### src/rtl/pipelined_carry_skip_adder.sv
// Purpose: pipelined carry-skip adder, one BLOCK-bit carry-skip block per stage, with signed overflow and per-block skip flags.
// Latency: WIDTH/BLOCK cycles from input accept to out_valid; one result per cycle when not stalled.
// Backpressure: whole pipeline freezes while out_valid && !out_ready; in_ready depends only on out_valid/out_ready.
module pipelined_carry_skip_adder #(
    parameter int WIDTH = 16,
    parameter int BLOCK = 4
) (
    input  logic                   clk,
    input  logic                   rst,
    input  logic                   in_valid,
    output logic                   in_ready,
    input  logic [WIDTH-1:0]       a,
    input  logic [WIDTH-1:0]       b,
    input  logic                   cin,
    output logic                   out_valid,
    input  logic                   out_ready,
    output logic [WIDTH-1:0]       sum,
    output logic                   cout,
    output logic                   ovf,
    output logic [WIDTH/BLOCK-1:0] skip
);
    localparam int NBLK = WIDTH / BLOCK;

    // A partial final block would silently drop operand bits, so refuse to elaborate.
    if ((BLOCK < 1) || ((WIDTH % BLOCK) != 0)) begin : g_bad_params
        $fatal(1, "pipelined_carry_skip_adder: WIDTH must be a non-zero multiple of BLOCK");
    end

    // Stage registers. Stage k holds the transaction after block k has been added:
    // sum bits below (k+1)*BLOCK, the block carry-out, skip flags so far, and the
    // full operands (the next stage only consumes the bits above its own block).
    logic [NBLK-1:0]  r_vld;
    logic [NBLK-1:0]  r_carry;
    logic [WIDTH-1:0] r_a    [NBLK];
    logic [WIDTH-1:0] r_b    [NBLK];
    logic [WIDTH-1:0] r_sum  [NBLK];
    logic [NBLK-1:0]  r_skip [NBLK];
    logic             r_ovf;

    // Per-stage inputs (from the previous stage or the ports) and next-state values.
    logic             w_adv;
    logic [NBLK-1:0]  w_vld_in;
    logic [NBLK-1:0]  w_c_in;
    logic [NBLK-1:0]  w_c_nxt;
    logic [WIDTH-1:0] w_a_in     [NBLK];
    logic [WIDTH-1:0] w_b_in     [NBLK];
    logic [WIDTH-1:0] w_sum_in   [NBLK];
    logic [WIDTH-1:0] w_sum_nxt  [NBLK];
    logic [NBLK-1:0]  w_skip_in  [NBLK];
    logic [NBLK-1:0]  w_skip_nxt [NBLK];
    logic             w_ovf_nxt;

    // The pipeline moves as a unit: it advances unless a finished result is blocked.
    assign w_adv    = !out_valid || out_ready;
    assign in_ready = w_adv;

    for (genvar k = 0; k < NBLK; k++) begin : g_stage
        logic [BLOCK-1:0] w_blk_a;
        logic [BLOCK-1:0] w_blk_b;
        logic [BLOCK-1:0] w_blk_sum;
        logic             w_blk_rco;
        logic             w_blk_p;

        if (k == 0) begin : g_first
            assign w_vld_in[0]  = in_valid;
            assign w_c_in[0]    = cin;
            assign w_a_in[0]    = a;
            assign w_b_in[0]    = b;
            assign w_sum_in[0]  = '0;
            assign w_skip_in[0] = '0;
        end else begin : g_next
            assign w_vld_in[k]  = r_vld[k-1];
            assign w_c_in[k]    = r_carry[k-1];
            assign w_a_in[k]    = r_a[k-1];
            assign w_b_in[k]    = r_b[k-1];
            assign w_sum_in[k]  = r_sum[k-1];
            assign w_skip_in[k] = r_skip[k-1];
        end

        assign w_blk_a = w_a_in[k][k*BLOCK +: BLOCK];
        assign w_blk_b = w_b_in[k][k*BLOCK +: BLOCK];

        // Ripple sum of the block; the skip mux below only replaces its carry-out.
        assign {w_blk_rco, w_blk_sum} = {1'b0, w_blk_a} + {1'b0, w_blk_b}
                                      + {{BLOCK{1'b0}}, w_c_in[k]};

        // All bits propagate: carry-in passes straight through on the skip path.
        assign w_blk_p    = &(w_blk_a ^ w_blk_b);
        assign w_c_nxt[k] = w_blk_p ? w_c_in[k] : w_blk_rco;

        // Bits above the finished blocks are always zero, so OR-ing in the new block is exact.
        assign w_sum_nxt[k]  = w_sum_in[k]  | (WIDTH'(w_blk_sum) << (k*BLOCK));
        assign w_skip_nxt[k] = w_skip_in[k] | (NBLK'(w_blk_p) << k);
    end

    // Overflow is resolved in the last stage so it is registered alongside sum and cout.
    assign w_ovf_nxt = (w_a_in[NBLK-1][WIDTH-1] == w_b_in[NBLK-1][WIDTH-1])
                    && (w_sum_nxt[NBLK-1][WIDTH-1] != w_a_in[NBLK-1][WIDTH-1]);

    // Shift every stage forward on advance, hold everything on stall, flush on reset.
    always_ff @(posedge clk) begin
        if (rst) begin
            r_vld   <= '0;
            r_carry <= '0;
            r_ovf   <= 1'b0;
            for (int k = 0; k < NBLK; k++) begin
                r_a[k]    <= '0;
                r_b[k]    <= '0;
                r_sum[k]  <= '0;
                r_skip[k] <= '0;
            end
        end else if (w_adv) begin
            r_vld   <= w_vld_in;
            r_carry <= w_c_nxt;
            r_ovf   <= w_ovf_nxt;
            for (int k = 0; k < NBLK; k++) begin
                r_a[k]    <= w_a_in[k];
                r_b[k]    <= w_b_in[k];
                r_sum[k]  <= w_sum_nxt[k];
                r_skip[k] <= w_skip_nxt[k];
            end
        end
    end

    assign out_valid = r_vld[NBLK-1];
    assign sum       = r_sum[NBLK-1];
    assign cout      = r_carry[NBLK-1];
    assign ovf       = r_ovf;
    assign skip      = r_skip[NBLK-1];

endmodule
### config.mk
export PLATFORM = ihp-sg13g2
export DESIGN_NAME = pipelined_carry_skip_adder
export DESIGN_NICKNAME = d
export VERILOG_FILES = /design/src/rtl/pipelined_carry_skip_adder.sv
export SDC_FILE = /design/constraint.sdc
export NUM_CORES = 1
export LEC_CHECK = 0
export ABC_AREA = 0
export BUFFER_PORTS_ARGS = -buffer_cell sg13g2_buf_2
export CORE_ASPECT_RATIO = 0.9
export CORE_MARGIN = 20
export CORE_UTILIZATION = 39
export CTS_BUF_LIST = sg13g2_buf_2
export CTS_CLUSTER_DIAMETER = 30
export CTS_CLUSTER_SIZE = 5
export DETAILED_ROUTE_END_ITERATION = 8
export GPL_TIMING_DRIVEN = 0
export HOLD_SLACK_MARGIN = 0.1
export SYNTH_ARGS = -nofsm -noshare
export SYNTH_HDL_FRONTEND = slang
export SYNTH_SLANG_ARGS = --single-unit
### constraint.sdc
create_clock -name clk -period 1.05 [get_ports clk]
set_input_delay 0.0525 -clock clk [delete_from_list [all_inputs] [get_ports clk]]
set_output_delay 0.0525 -clock clk [all_outputs]
set_load 0.1 [all_outputs]
======== Word level (Yosys, flattened, before mapping) ========
Memory sizes are Yosys's and may differ from the RTL's.
Cells that the tools add are included.
operators by class
  add/subtract/negate cells ............... 8
  equality and inequality tests ........... 2
  muxes and demuxes ....................... 25
  bitwise logic cells ..................... 26
  reductions and logical operators ........ 7
operator list
  cell                   count
  2-to-1 mux 16 bit      12
  adder 4 x 4 -> 5 bit   4
  adder 5 x 1 -> 5 bit   4
  2-to-1 mux 4 bit       4
  OR 1 bit               16
  OR 16 x 12 -> 16 bit   1
  OR 16 bit              1
  OR 16 x 8 -> 16 bit    1
  AND reduction 4 bit    4
  XOR 4 bit              4
  2-to-1 mux 1 bit       9
  OR 4 x 2 -> 4 bit      1
  OR 4 x 3 -> 4 bit      1
  OR 4 bit               1
  equality test 1 bit    1
  logical AND 1 bit      1
  zero test 1 bit        1
  logical OR 1 bit       1
  inequality test 1 bit  1
word-level totals
  register bits ........................... 9
  memory bits (writable) .................. 208
  input bits .............................. 37
  output and inout bits ................... 24
  word-level logic and storage cells ...... 75
  memories kept ........................... 4
memories
  name    words  width  read ports  clocked after memory_dff  wr ports  RTL line  text
  r_a     4      16     3           0                         4         34        logic [WIDTH-1:0] r_a [NBLK];
  r_b     4      16     3           0                         4         35        logic [WIDTH-1:0] r_b [NBLK];
  r_sum   4      16     4           0                         4         36        logic [WIDTH-1:0] r_sum [NBLK];
  r_skip  4      4      4           0                         4         37        logic [NBLK-1:0] r_skip [NBLK];

======== Longest topological paths before layout ========
Gate-level depths: netlist (run 1).
  depth after elaboration ................. 6
  mapped depth ............................ 7
  depth with buffers taken out ............ 5

======== Least setup slack after synthesis (run 1) ========
No wires, ideal clock.
  path kind ............................... reg-to-reg
  from .................................... register r_vld[3]
  to ...................................... memory r_sum[0][2]
  data arrival time ....................... 1216 ps
  path slack .............................. -291 ps
  stages on the path, launching flop included .. 8
  period minus slack after synthesis ...... 1341 ps
  path through ............................ dfrbpq_1 -> nor2b_1 -> buf_2 -> inv_2 -> buf_2 -> buf_2 -> nor2_1 -> nor3_1
RTL lines
  what                      RTL line  text
  start: declaration        32        logic [NBLK-1:0] r_vld;
  start signal: assignment  113       r_vld <= w_vld_in;
  end: declaration          36

======== Final worst setup path (run 1) ========
  from .................................... register r_vld[3]
  to ...................................... register r_vld[2]
between the ends
  cells in the longest elaborated chain, start to end .. 2
RTL lines
  what              RTL line  text
  zero test 1 bit   54        assign w_adv = !out_valid || out_ready;
  logical OR 1 bit  54
Every way passes these cells.
A chain may end at the register's enable or synchronous reset.

==> impl_results.md, run 1 <==
- Area enclosed by the die boundary: 38,390 sq um
- Synth unique cells: 32
- Drt pass-1 iters: 4
- Pins over their fanout limit: 1
- Core outline area: 23,580 sq um
- Number of clock sinks: 107
- Final-layout worst hold slack: 136.8 ps
- Seq/Total Area, Yosys: 55.30%
- Clk pin slew, worst setup/hold paths: 100 ps
- Die height: 187.9 um
- Gate Count Post-Synth: 591
- Min Tclk post-route: 1150 ps
- Final routed DRC violation total: 0
- First-pass GRT wire length: 33.16 mm
- Mean instance size in the synthesized netlist: 16.04 sq um
- Drt first-iter violations: 252
- Kind of critical path: reg -> reg
- Well-tap cell count: 0
- Setup slack at placement: -477.5 ps
- Cell with the most instances after synthesis: sg13g2_nand2_1
- Boundary pin count: 61
- Tot Pwr: 7.910 mW
- Worst r2r src: r_vld[3]
- Vias per std cell: 5.450
- Setup repair after global routing missed its margin: true
- Master cell of the clock root buffer: sg13g2_buf_2
- Clock Tree Buf Depth: 2
- Number of nets with antenna violations after routing: 0
- Total power divided by cell area: 611.6 nW/um^2
- Count of port buffers added during placement: 59
- Number of rows in the core area: 38
- Pin slew with the least headroom to its limit: 255.9 ps
- Final standard cell count with taps included and fillers excluded: 877
- Internal Power: 6.502 mW
- TritonCTS clock tree: built
- Hold Violations, Final: 0
- Clock insertion delay at the later pin of the skew report: 370 ps
- Slack of the worst reg-to-reg path: -100 ps
- Max_slew headroom: 89.80%
- Final setup skew: 20.39 ps
- Worst reg2reg path depth: 10
- Combinational share of power: 9.6%
- Detail Route Metal4 WL: 468 um
- GRT Resource Usage Total: 7.470%
- Maximum number of pins on one net before global-route repair: 17
- Metal3 wire len: 9.120 mm
- Placer Congestion: 0.5182
- Fmax: 869.7 MHz
- Outcome: finished with violations
- Starting density of the core: 40.20%
- Cell Area, Synth: 9478 sq um
- Total via count in the routed design: 4,780
- Leading cell types by total area after synthesis: sg13g2_dfrbpq_1 (55%), sg13g2_nand2_1 (15%), sg13g2_a21oi_1 (11%)
- Average wire per standard cell: 24.57 um
- Metal2 WL: 11.96 mm
- Routed Wire Length: 21.55 mm
- Part of the total power dissipated in the clock network: 17.8%
- Die boundary width: 204.3 um
- Tightest Hold Check Type: in -> reg
- Final net count: 901
- Number of endpoints failing setup at the final stage: 68
- Final core utilization: 54.85%
- CP Capture Point: r_vld[2]
- Data arrival at the endpoint of the critical path: 1380 ps
- Worst reg2reg path endpoint: r_vld[2]
- Largest area contributor in the synthesized netlist: sg13g2_dfrbpq_1
- Total count of max-transition violations in the final report: 0
- Number of CTS-inserted buffers: 17
- Inserted Diodes: 0
- Category of the worst setup path capture point: register
- Switching Power: 1.407 mW
- Total of warnings raised by yosys: 1
- Number of antenna violations at the first check in global routing: 0
- Sequential fraction of design power: 72.5%
- Tcrit/Tclk final: 109.5%
- Top cells by count, synth: sg13g2_nand2_1 (191), sg13g2_a21oi_1 (115), sg13g2_dfrbpq_1 (107)
- Largest fanout on the critical path: 8
- Startpoint of the most critical setup path: r_vld[3]
- Max-cap viol count: 0
- Share of Yosys cell area claimed by the top area cell type: 55.30%
- Estimated wirelength of the detail-placed design: 16.01 mm
- Required arrival time at the worst endpoint: 1280 ps
- Leakage dissipation: 744.6 nW
- Number of flip-flops and latches in the synthesized netlist: 107
- Remaining Overflow, GRT: 0
- Placed cell count: 791
- Synth-to-layout area growth: 36.45%
- Htree depth: 4
- Violated checks: max-fanout violations, negative setup slack
- Primary flip-flop cell chosen by synthesis mapping: sg13g2_dfrbpq_1
- Via count of the first global-routing pass: 4,927
- Final critical-path setup slack: -99.79 ps
- Fraction of final layout cells sized beyond drive strength 1: 21.89%
- Switching Share: 17.79%
- Worst setup SP type: register
- Worst VDD drop: 13.70 mV
power groups by stage:
stage | logic [mW] | registers [mW] | clock network (mW)
floorplan | 0.331 | 5.91 | 0
global placement | 0.550 | 5.85 | 0
detailed placement | 0.585 | 5.86 | 0
CTS | 0.726 | 5.72 | 1.46
global route | 0.827 | 5.73 | 1.58
finish | 0.762 | 5.74 | 1.41
metrics by stage:
step           TNS (ps)  instance area, sq um
2_1_floorplan    -411.8                 10280
3_3_place_gp      -1255                 10820
3_5_place_dp     -26660                 11070
4_1_cts           -7823                 12620
5_1_grt           -7723                 12930
6_report          -2576                 12930
how the worst min path moves through the flow:
| stage | startpoint | end | depth (start not counted) |
|---|---|---|---|
| after floorplan | a[3] | r_carry[0] | 2 |
| after global placement | a[12] | r_a[0][12] | 3 |
| after detailed placement | b[15] | r_b[0][15] | 3 |
| after CTS | b[1] | r_sum[0][3] | 5 |
| after global routing | b[1] | r_sum[0][3] | 5 |
| final | out_ready | r_sum[0][2] | 7 |
state kept, by name, indices dropped and copies added (netlist names):
register / count
r_sum: 40
r_carry: 4
r_a: 24
r_vld: 4
r_b: 24
ovf: 1
r_skip: 10
worst max-delay path: stages, from the launching register on:
cell and delay (ps):
sg13g2_dfrbpq_2 200, sg13g2_nor2b_2 90, sg13g2_buf_8 80, sg13g2_inv_8 30, sg13g2_buf_16 60, sg13g2_buf_2 120, sg13g2_buf_8 100, sg13g2_buf_2 100
sg13g2_buf_8 90, sg13g2_nand2_1 60, sg13g2_a21oi_1 90
routing by layer:
metal	part of all wire [%]	track usage [%]	up-vias
Metal5	0	0	-
Metal4	2.2	0	0
Metal3	42	11.38	108
Metal2	56	19.37	2172
Metal1	-	-	2500
layout by cell type (no fill, tap or decap), types with 4 or more instances in the layout:
| cell | count |
|---|---|
| sg13g2_nand2_1 | 170 |
| sg13g2_tiehi | 107 |
| sg13g2_a21oi_1 | 104 |
| sg13g2_dfrbpq_1 | 99 |
| sg13g2_buf_2 | 96 |
| sg13g2_dlygate4sd3_1 | 40 |
| sg13g2_buf_1 | 39 |
| sg13g2_buf_8 | 30 |
| sg13g2_xnor2_1 | 24 |
| sg13g2_nand2_2 | 22 |
| sg13g2_nor2_1 | 20 |
| sg13g2_o21ai_1 | 16 |
| sg13g2_nor3_1 | 15 |
| sg13g2_a21oi_2 | 12 |
| sg13g2_nand3_1 | 9 |
| sg13g2_inv_1 | 8 |
| sg13g2_buf_4 | 8 |
| sg13g2_dfrbpq_2 | 8 |
| sg13g2_a21o_1 | 6 |
| sg13g2_buf_16 | 5 |
| sg13g2_nor2b_1 | 5 |
| sg13g2_and2_1 | 4 |
timing repair:
action	in CTS	in global routing
hold buffers	40	0
setup buffers	15	6
endpoints found under the hold margin	32	0
resized for setup	82	72
endpoints found under the setup margin	105	105
pin swaps	4	9
layout make-up:
cell class | count | area [sq um]
clock inverter | 5 | 27.22
clock buffer | 27 | 244.9
timing repair buffer | 153 | 2007
fill | 1311 | 10650
inverter | 4 | 34.47
multi-input combinational | 436 | 3981
buffer | 38 | 606.0
tie | 107 | 776.6
sequential | 107 | 5256
kinds of logic after synthesis:
| group | Yosys count | share of synthesized area, % |
|---|---|---|
| mux | 1 | 0.2106 |
| buf+inv | 47 | 4.441 |
| simple gates | 269 | 22.22 |
| other cells | 1 | 0.07657 |
| compound gates | 141 | 13.92 |
| xor+xnor | 25 | 3.828 |
| flops | 107 | 55.30 |
No activity file was read; power rests on OpenSTA's default activity.
==> run 2: changes to the inputs <==
- PLACE_DENSITY: unset -> 0.6
==> run 2 against run 1 <==
The run still ends with max-fanout violations, negative setup slack unresolved. Global-route usage shrank 0.19 points. Cell count decreased by 0.46%. Core utilization rose by 1.6 points. Clock power down 16%. Sequential cell count stayed put. Power down 2.6%. Combinational power is 1% higher. Fmax is 2.0% higher. Hold slack improved by 35 ps. Critical path type unchanged.
==> impl_results.md, run 2 (synthesized netlist as in run 1, its figures left out) <==
- Gate family responsible for the most delay along the worst path: compound AO/OA/AOI/OAI gates
- Max-cap viol count: 0 (unchanged)
- Min Tclk post-route: 1127 ps (-22.92 ps)
- Final routed DRC violation total: 0 (unchanged)
- Drt pass-1 iters: 4 (unchanged)
- Sequential fraction of design power: 74.6% (+2.1 points)
- First-pass GRT wire length: 32.40 mm (-2.3%)
- Tightest Hold Check Type: in -> reg
- Total power divided by cell area: 578.8 nW/um^2 (-5.4%)
- Switching Share: 17.71% (-0.077 points)
- Clock insertion delay at the later pin of the skew report: 360 ps (about the same)
- Synth-to-layout area growth: 40.35%
- Max FFs per register: 40 (unchanged)
- Outcome: finished with violations
- Vias per std cell: 5.323 (-2.3%)
- Switching Power: 1.364 mW (-3.1%)
- Number of CTS-inserted buffers: 17 (unchanged)
- Most frequent cells in the layout: sg13g2_nand2_1 (159), sg13g2_tiehi (107), sg13g2_dfrbpq_1 (101)
- Remaining Overflow, GRT: 0 (unchanged)
- Hold Violations, Final: 0 (unchanged)
- Number of antenna violations at the first check in global routing: 0 (unchanged)
- Pin slew with the least headroom to its limit: 262.0 ps (+6.175 ps)
- Area enclosed by the die boundary: 38,390 sq um (unchanged)
- Core outline area: 23,580 sq um (unchanged)
- Crit-path max cell delay: 240 ps (+40 ps)
- Drt first-iter violations: 240 (-4.8%)
- Estimated wirelength of the detail-placed design: 15.49 mm (-3.2%)
- Inserted Diodes: 0 (unchanged)
- Final cell area excluding filler cells: 13,300 sq um (+2.9%)
- Leading cell type in the layout, fill and taps excluded: sg13g2_nand2_1
- Sum of buffers and inverters on the critical path: 1 (-6)
- Pins over their fanout limit: 1 (unchanged)
- Final setup skew: 14.15 ps (-6.241 ps)
- Largest registers: r_sum x40, r_a x24, r_b x24
- Launch point of the worst hold path: b[1]
- Master cell of the clock root buffer: sg13g2_buf_2
- Kind of critical path: reg -> reg
- Setup repair after global routing missed its margin: true
- Number of nets with antenna violations after routing: 0 (unchanged)
- TritonCTS clock tree: built
- Number of endpoints failing setup at the final stage: 57 (-16%)
- Boundary pin count: 61 (unchanged)
- Worst r2r src: r_b[0][44]
- Max_slew headroom: 89.55% (-0.25 points)
- Htree depth: 4 (unchanged)
- Well-tap cell count: 0 (unchanged)
- Detail Route Metal4 WL: 448 um (-4.3%)
- Final standard cell count with taps included and fillers excluded: 873 (-0.46%)
- Worst VDD drop: 24.24 mV (+77%)
- Die height: 187.9 um (unchanged)
- Placed cell count: 791 (unchanged)
- Internal Power: 6.336 mW (-2.6%)
- Total count of max-transition violations in the final report: 0 (unchanged)
- Average wire per standard cell: 23.75 um (-3.4%)
- Worst-path cell chain: a21o_2 -> nand3_1 -> a221oi_1 -> buf_1 -> mux2_2 -> a21oi_2
- Count of port buffers added during placement: 59 (unchanged)
- Final core utilization: 56.42% (+1.6 points)
- Starting density of the core: 40.20% (unchanged)
- Slowest stage cell on the critical path: sg13g2_dfrbpq_2
- Clock Tree Buf Depth: 2 (unchanged)
- Part of the total power dissipated in the clock network: 15.4% (-2.4 points)
- Number of rows in the core area: 38 (unchanged)
- Violated checks: max-fanout violations, negative setup slack
- Fraction of final layout cells sized beyond drive strength 1: 24.05% (+2.2 points)
- Register name with the most flops: r_sum
- Final critical-path setup slack: -76.87 ps (+22.92 ps)
- Worst setup SP type: register
- Metal2 WL: 11.10 mm (-7.2%)
- Required arrival time at the worst endpoint: 1290 ps (about the same)
- Maximum number of pins on one net before global-route repair: 17 (unchanged)
- Startpoint of the most critical setup path: r_b[0][44]
- Final-layout worst hold slack: 171.6 ps (+34.87 ps)
- Tcrit/Tclk final: 107.3% (-2.2 points)
- Metal3 wire len: 9.137 mm (+0.19%)
- Via count of the first global-routing pass: 4,982 (+1.1%)
- GRT Resource Usage Total: 7.280% (-0.19 points)
- Data arrival at the endpoint of the critical path: 1370 ps (about the same)
- Final net count: 907 (+0.67%)
- Leakage dissipation: 735.4 nW (-1.2%)
- Number of clock sinks: 107 (unchanged)
- Largest fanout on the critical path: 6 (-2)
- Placer Congestion: 0.5170 (-0.23%)
- Category of the worst setup path capture point: register
- DP Area: 11,070 sq um (unchanged)
- Combinational share of power: 10.0% (+0.4 points)
- Routed Wire Length: 20.73 mm (-3.8%)
- Clk pin slew, worst setup/hold paths: 90 ps (about the same)
- Total via count in the routed design: 4,647 (-2.8%)
- Die boundary width: 204.3 um (unchanged)
- Fmax: 887.4 MHz (+2.0%)
run 2: worst reg2reg max path, stage by stage (launching register included):
cell and delay [ps]:
sg13g2_dfrbpq_2 240, sg13g2_a21o_2 140, sg13g2_nand3_1 80, sg13g2_a221oi_1 210, sg13g2_buf_1 120, sg13g2_mux2_2 180, sg13g2_a21oi_2 50
run 2: area by class of cell:
type / count / area, sq um
plain buffers: 39 / 705.8
fillers: 1284 / 10280
tie cells: 107 / 776.6
flip-flops and latches: 107 / 5253
multi-input cells: 436 / 4113
clock inverters: 5 / 27.22
repair buffers: 158 / 2239
clock buffers: 17 / 154.2
inverters: 4 / 34.47
run 2: power groups by stage:
stage / Combinational (mW) / Sequential (mW) / Clock [mW]
4_1_cts: 0.732 / 5.73 / 1.25
2_1_floorplan: 0.331 / 5.91 / 0
6_report: 0.772 / 5.74 / 1.19
3_3_place_gp: 0.556 / 5.85 / 0
3_5_place_dp: 0.587 / 5.86 / 0
5_1_grt: 0.845 / 5.74 / 1.38
run 2: final timing paths:
kind,end,slack [ps],cells past startpoint
hold / removal,r_sum[0][3],170,5
setup / recovery,ovf,-80,6
hold reg to reg,r_vld[3],300,2
setup reg to reg,ovf,-80,6
run 2: metrics by stage:
stage	power [mW]	setup WS, ps	setup TNS, ps
2_1_floorplan	6.241	-21.57	-411.8
3_3_place_gp	6.409	-94.92	-1827
3_5_place_dp	6.446	-494.1	-30480
4_1_cts	7.709	-205.2	-7821
5_1_grt	7.957	-153.6	-7133
6_report	7.700	-76.87	-1016
run 2: layer usage:
layer | share of wire (%) | up-vias | global-route usage, %
Metal3 | 44 | 80 | 11.78
Metal1 | - | 2505 | -
Metal4 | 2.2 | 3 | 0.1821
Metal2 | 54 | 2059 | 17.75
Metal5 | 0.23 | - | 0.05410
run 2: timing repair:
item,4_1_cts,5_1_grt
endpoints found under the setup margin,105,107
endpoints found under the hold margin,31,2
hold buffers,37,2
resized for setup,124,75
setup buffers,21,7
pin swaps,5,17
gates cloned,0,0
==> run 3: changes to the inputs <==
- CORE_MARGIN: 20 -> unset
- SKIP_LAST_GASP: unset -> 1
==> run 3 against run 2 <==
Register-to-register slack got worse by 20 ps. Critical path type unchanged. Count of clock-buffer cells in the layout unchanged. Combinational power rose by 3%. Clock skew increased by 3.0 ps. The run still ends with max-fanout violations, negative setup slack unresolved.
==> impl_results.md, run 3 (synthesized netlist as in run 1, its figures left out) <==
- Detail Route Metal4 WL: 482 um (+7.6%)
- Highest signal layer in the routed design: Metal4
- Pins over their fanout limit: 1 (unchanged)
- Number of nets with antenna violations after routing: 0 (unchanged)
- Number of rows in the core area: 38 (unchanged)
- Count of port buffers added during placement: 59 (unchanged)
- Total count of max-transition violations in the final report: 0 (unchanged)
- Largest registers: r_sum x40, r_a x24, r_b x24
- Routed Wire Length: 21.10 mm (+1.7%)
- Total via count in the routed design: 4,667 (+0.43%)
- Setup repair after global routing missed its margin: true
- Inserted Diodes: 0 (unchanged)
- Drt first-iter violations: 231 (-3.8%)
- Most frequent cells in the layout: sg13g2_nand2_1 (138), sg13g2_tiehi (107), sg13g2_dfrbpq_1 (104)
- Number of antenna violations at the first check in global routing: 0 (unchanged)
- Min Tclk post-route: 1151 ps (+24.27 ps)
- Max FFs per register: 40 (unchanged)
- Outcome: finished with violations
- Boundary pin count: 61 (unchanged)
- Number of CTS-inserted buffers: 17 (unchanged)
- Drt pass-1 iters: 4 (unchanged)
- Worst VDD drop: 12.57 mV (-48%)
- Combinational share of power: 10.2% (+0.2 points)
- Final setup skew: 17.11 ps (+2.957 ps)
- Tcrit/Tclk final: 109.6% (+2.3 points)
- Master cell of the clock root buffer: sg13g2_buf_2
- Number of fill cells: 1,282 (-0.16%)
- Well-tap cell count: 0 (unchanged)
- Estimated wirelength of the detail-placed design: 15.30 mm (-1.3%)
- Metal2 WL: 11.54 mm (+4.0%)
- Die boundary width: 199.3 um (-2.4%)
- Launch point of the worst hold path: a[0]
- Final-layout worst hold slack: 158.9 ps (-12.76 ps)
- Internal Power: 6.343 mW (+0.12%)
- Register name with the most flops: r_sum
- Final core utilization: 58.07% (+1.7 points)
- Required arrival time at the worst endpoint: 1280 ps (about the same)
- Starting density of the core: 40.31% (+0.12 points)
- Sequential fraction of design power: 74.2% (-0.4 points)
- TritonCTS clock tree: built
- Part of the total power dissipated in the clock network: 15.5% (about the same)
- Clk pin slew, worst setup/hold paths: 90 ps (about the same)
- Htree depth: 4 (unchanged)
- Leakage dissipation: 707.7 nW (-3.8%)
- Vias per std cell: 5.315 (-0.14%)
- Number of clock sinks: 107 (unchanged)
- Final TNS setup: -2933 ps (-1917 ps)
- Worst r2r src: r_vld[3]
- Fmax: 868.7 MHz (-2.1%)
- Area enclosed by the die boundary: 36,460 sq um (-5.0%)
- Final net count: 912 (+0.55%)
- Pin slew with the least headroom to its limit: 282.4 ps (+20.37 ps)
- Synth-to-layout area growth: 44.05%
- Via count of the first global-routing pass: 4,993 (+0.22%)
- Category of the worst setup path capture point: register
- Metal3 wire len: 9.069 mm (-0.74%)
- Core outline area: 23,510 sq um (-0.29%)
- Hold Violations, Final: 0 (unchanged)
- Clock insertion delay at the later pin of the skew report: 360 ps (about the same)
- Final routed DRC violation total: 0 (unchanged)
- Die height: 182.9 um (-2.7%)
- Largest fanout on the critical path: 8 (+2)
- Leading cell type in the layout, fill and taps excluded: sg13g2_nand2_1
- Startpoint of the most critical setup path: r_vld[3]
- Fraction of final layout cells sized beyond drive strength 1: 27.79% (+3.7 points)
- Violated checks: max-fanout violations, negative setup slack
- GRT Resource Usage Total: 7.713% (+0.43 points)
- Total power divided by cell area: 566.4 nW/um^2 (-2.1%)
- Tightest Hold Check Type: in -> reg
- Worst setup SP type: register
- First-pass GRT wire length: 32.34 mm (-0.18%)
- Max-cap viol count: 0 (unchanged)
- Number of endpoints failing setup at the final stage: 62 (+8.8%)
- Max_slew headroom: 88.74% (-0.81 points)
- Switching Share: 17.96% (+0.25 points)
- Data arrival at the endpoint of the critical path: 1380 ps (about the same)
- Final critical-path setup slack: -101.1 ps (-24.27 ps)
- Placer Congestion: 0.5012 (-3.1%)
- Average wire per standard cell: 24.03 um (+1.2%)
- Maximum number of pins on one net before global-route repair: 17 (unchanged)
- Remaining Overflow, GRT: 0 (unchanged)
- Kind of critical path: reg -> reg
- Clock Tree Buf Depth: 2 (unchanged)
- Switching Power: 1.389 mW (+1.9%)
run 3: cell count changes in the layout (fill, tap and decap cells not counted), sizes merged:
cell         previous run  this run
buf                   175       181
dlygate4sd2             0         1
dlygate4sd3            39        37
run 3: layout make-up:
| class | instances | area (sq um) | area share [%] |
|---|---|---|---|
| Inverter | 4 | 34.47 | 0.2525 |
| Tie cell | 107 | 776.6 | 5.688 |
| Buffer | 42 | 872.7 | 6.392 |
| Clock inverter | 5 | 27.22 | 0.1993 |
| Multi-Input combinational cell | 436 | 4267 | 31.26 |
| Clock buffer | 17 | 154.2 | 1.130 |
| Timing Repair Buffer | 160 | 2273 | 16.65 |
| Sequential cell | 107 | 5247 | 38.43 |
run 3: power by group through the flow:
stage / logic [mW] / clock network [mW] / registers, mW
2_1_floorplan: 0.331 / 0 / 5.91
3_3_place_gp: 0.555 / 0 / 5.85
3_5_place_dp: 0.584 / 0 / 5.86
4_1_cts: 0.722 / 1.25 / 5.73
5_1_grt: 0.871 / 1.39 / 5.74
6_report: 0.792 / 1.20 / 5.74
run 3: critical path, stage by stage (launching register included):
cell	delay, ps
sg13g2_dfrbpq_2	200
sg13g2_nor2b_2	90
sg13g2_buf_8	90
sg13g2_inv_8	30
sg13g2_buf_16	60
sg13g2_buf_2	110
sg13g2_buf_8	100
sg13g2_buf_4	100
sg13g2_buf_8	80
sg13g2_nand2_1	80
sg13g2_a21oi_2	80
run 3: what timing repair did:
action	CTS	global route
endpoints found under the hold margin	32	0
hold buffers	38	0
endpoints found under the setup margin	104	106
gates resized for setup	101	140
pin swaps	3	18
setup buffers	22	9
run 3: per-layer routing:
| layer | vias up | GRT usage (%) |
|---|---|---|
| Metal5 | - | 0 |
| Metal4 | 0 | 0.1805 |
| Metal3 | 78 | 12.60 |
| Metal2 | 2082 | 18.65 |
| Metal1 | 2507 | - |
run 3: path summary, 6_finish.rpt:
kind | endpoint | slack [ps] | depth (start not counted)
worst max register to register | r_b[0][26] | -100 | 10
worst min-delay path | r_sum[0][1] | 160 | 6
worst max-delay path | r_b[0][26] | -100 | 10
worst min register to register | r_b[0][27] | 300 | 2
run 3: stage by stage:
stage               cells  instance area (sq um)  total power [mW]  setup WS (ps)
finish                878                  13650             7.733         -101.1
global route          878                  13650             7.993         -163.8
CTS                   873                  12750             7.695         -211.8
detailed placement    791                  11070             6.444         -473.3
global placement      756                  10820             6.409         -124.7
floorplan             697                  10280             6.241         -21.57
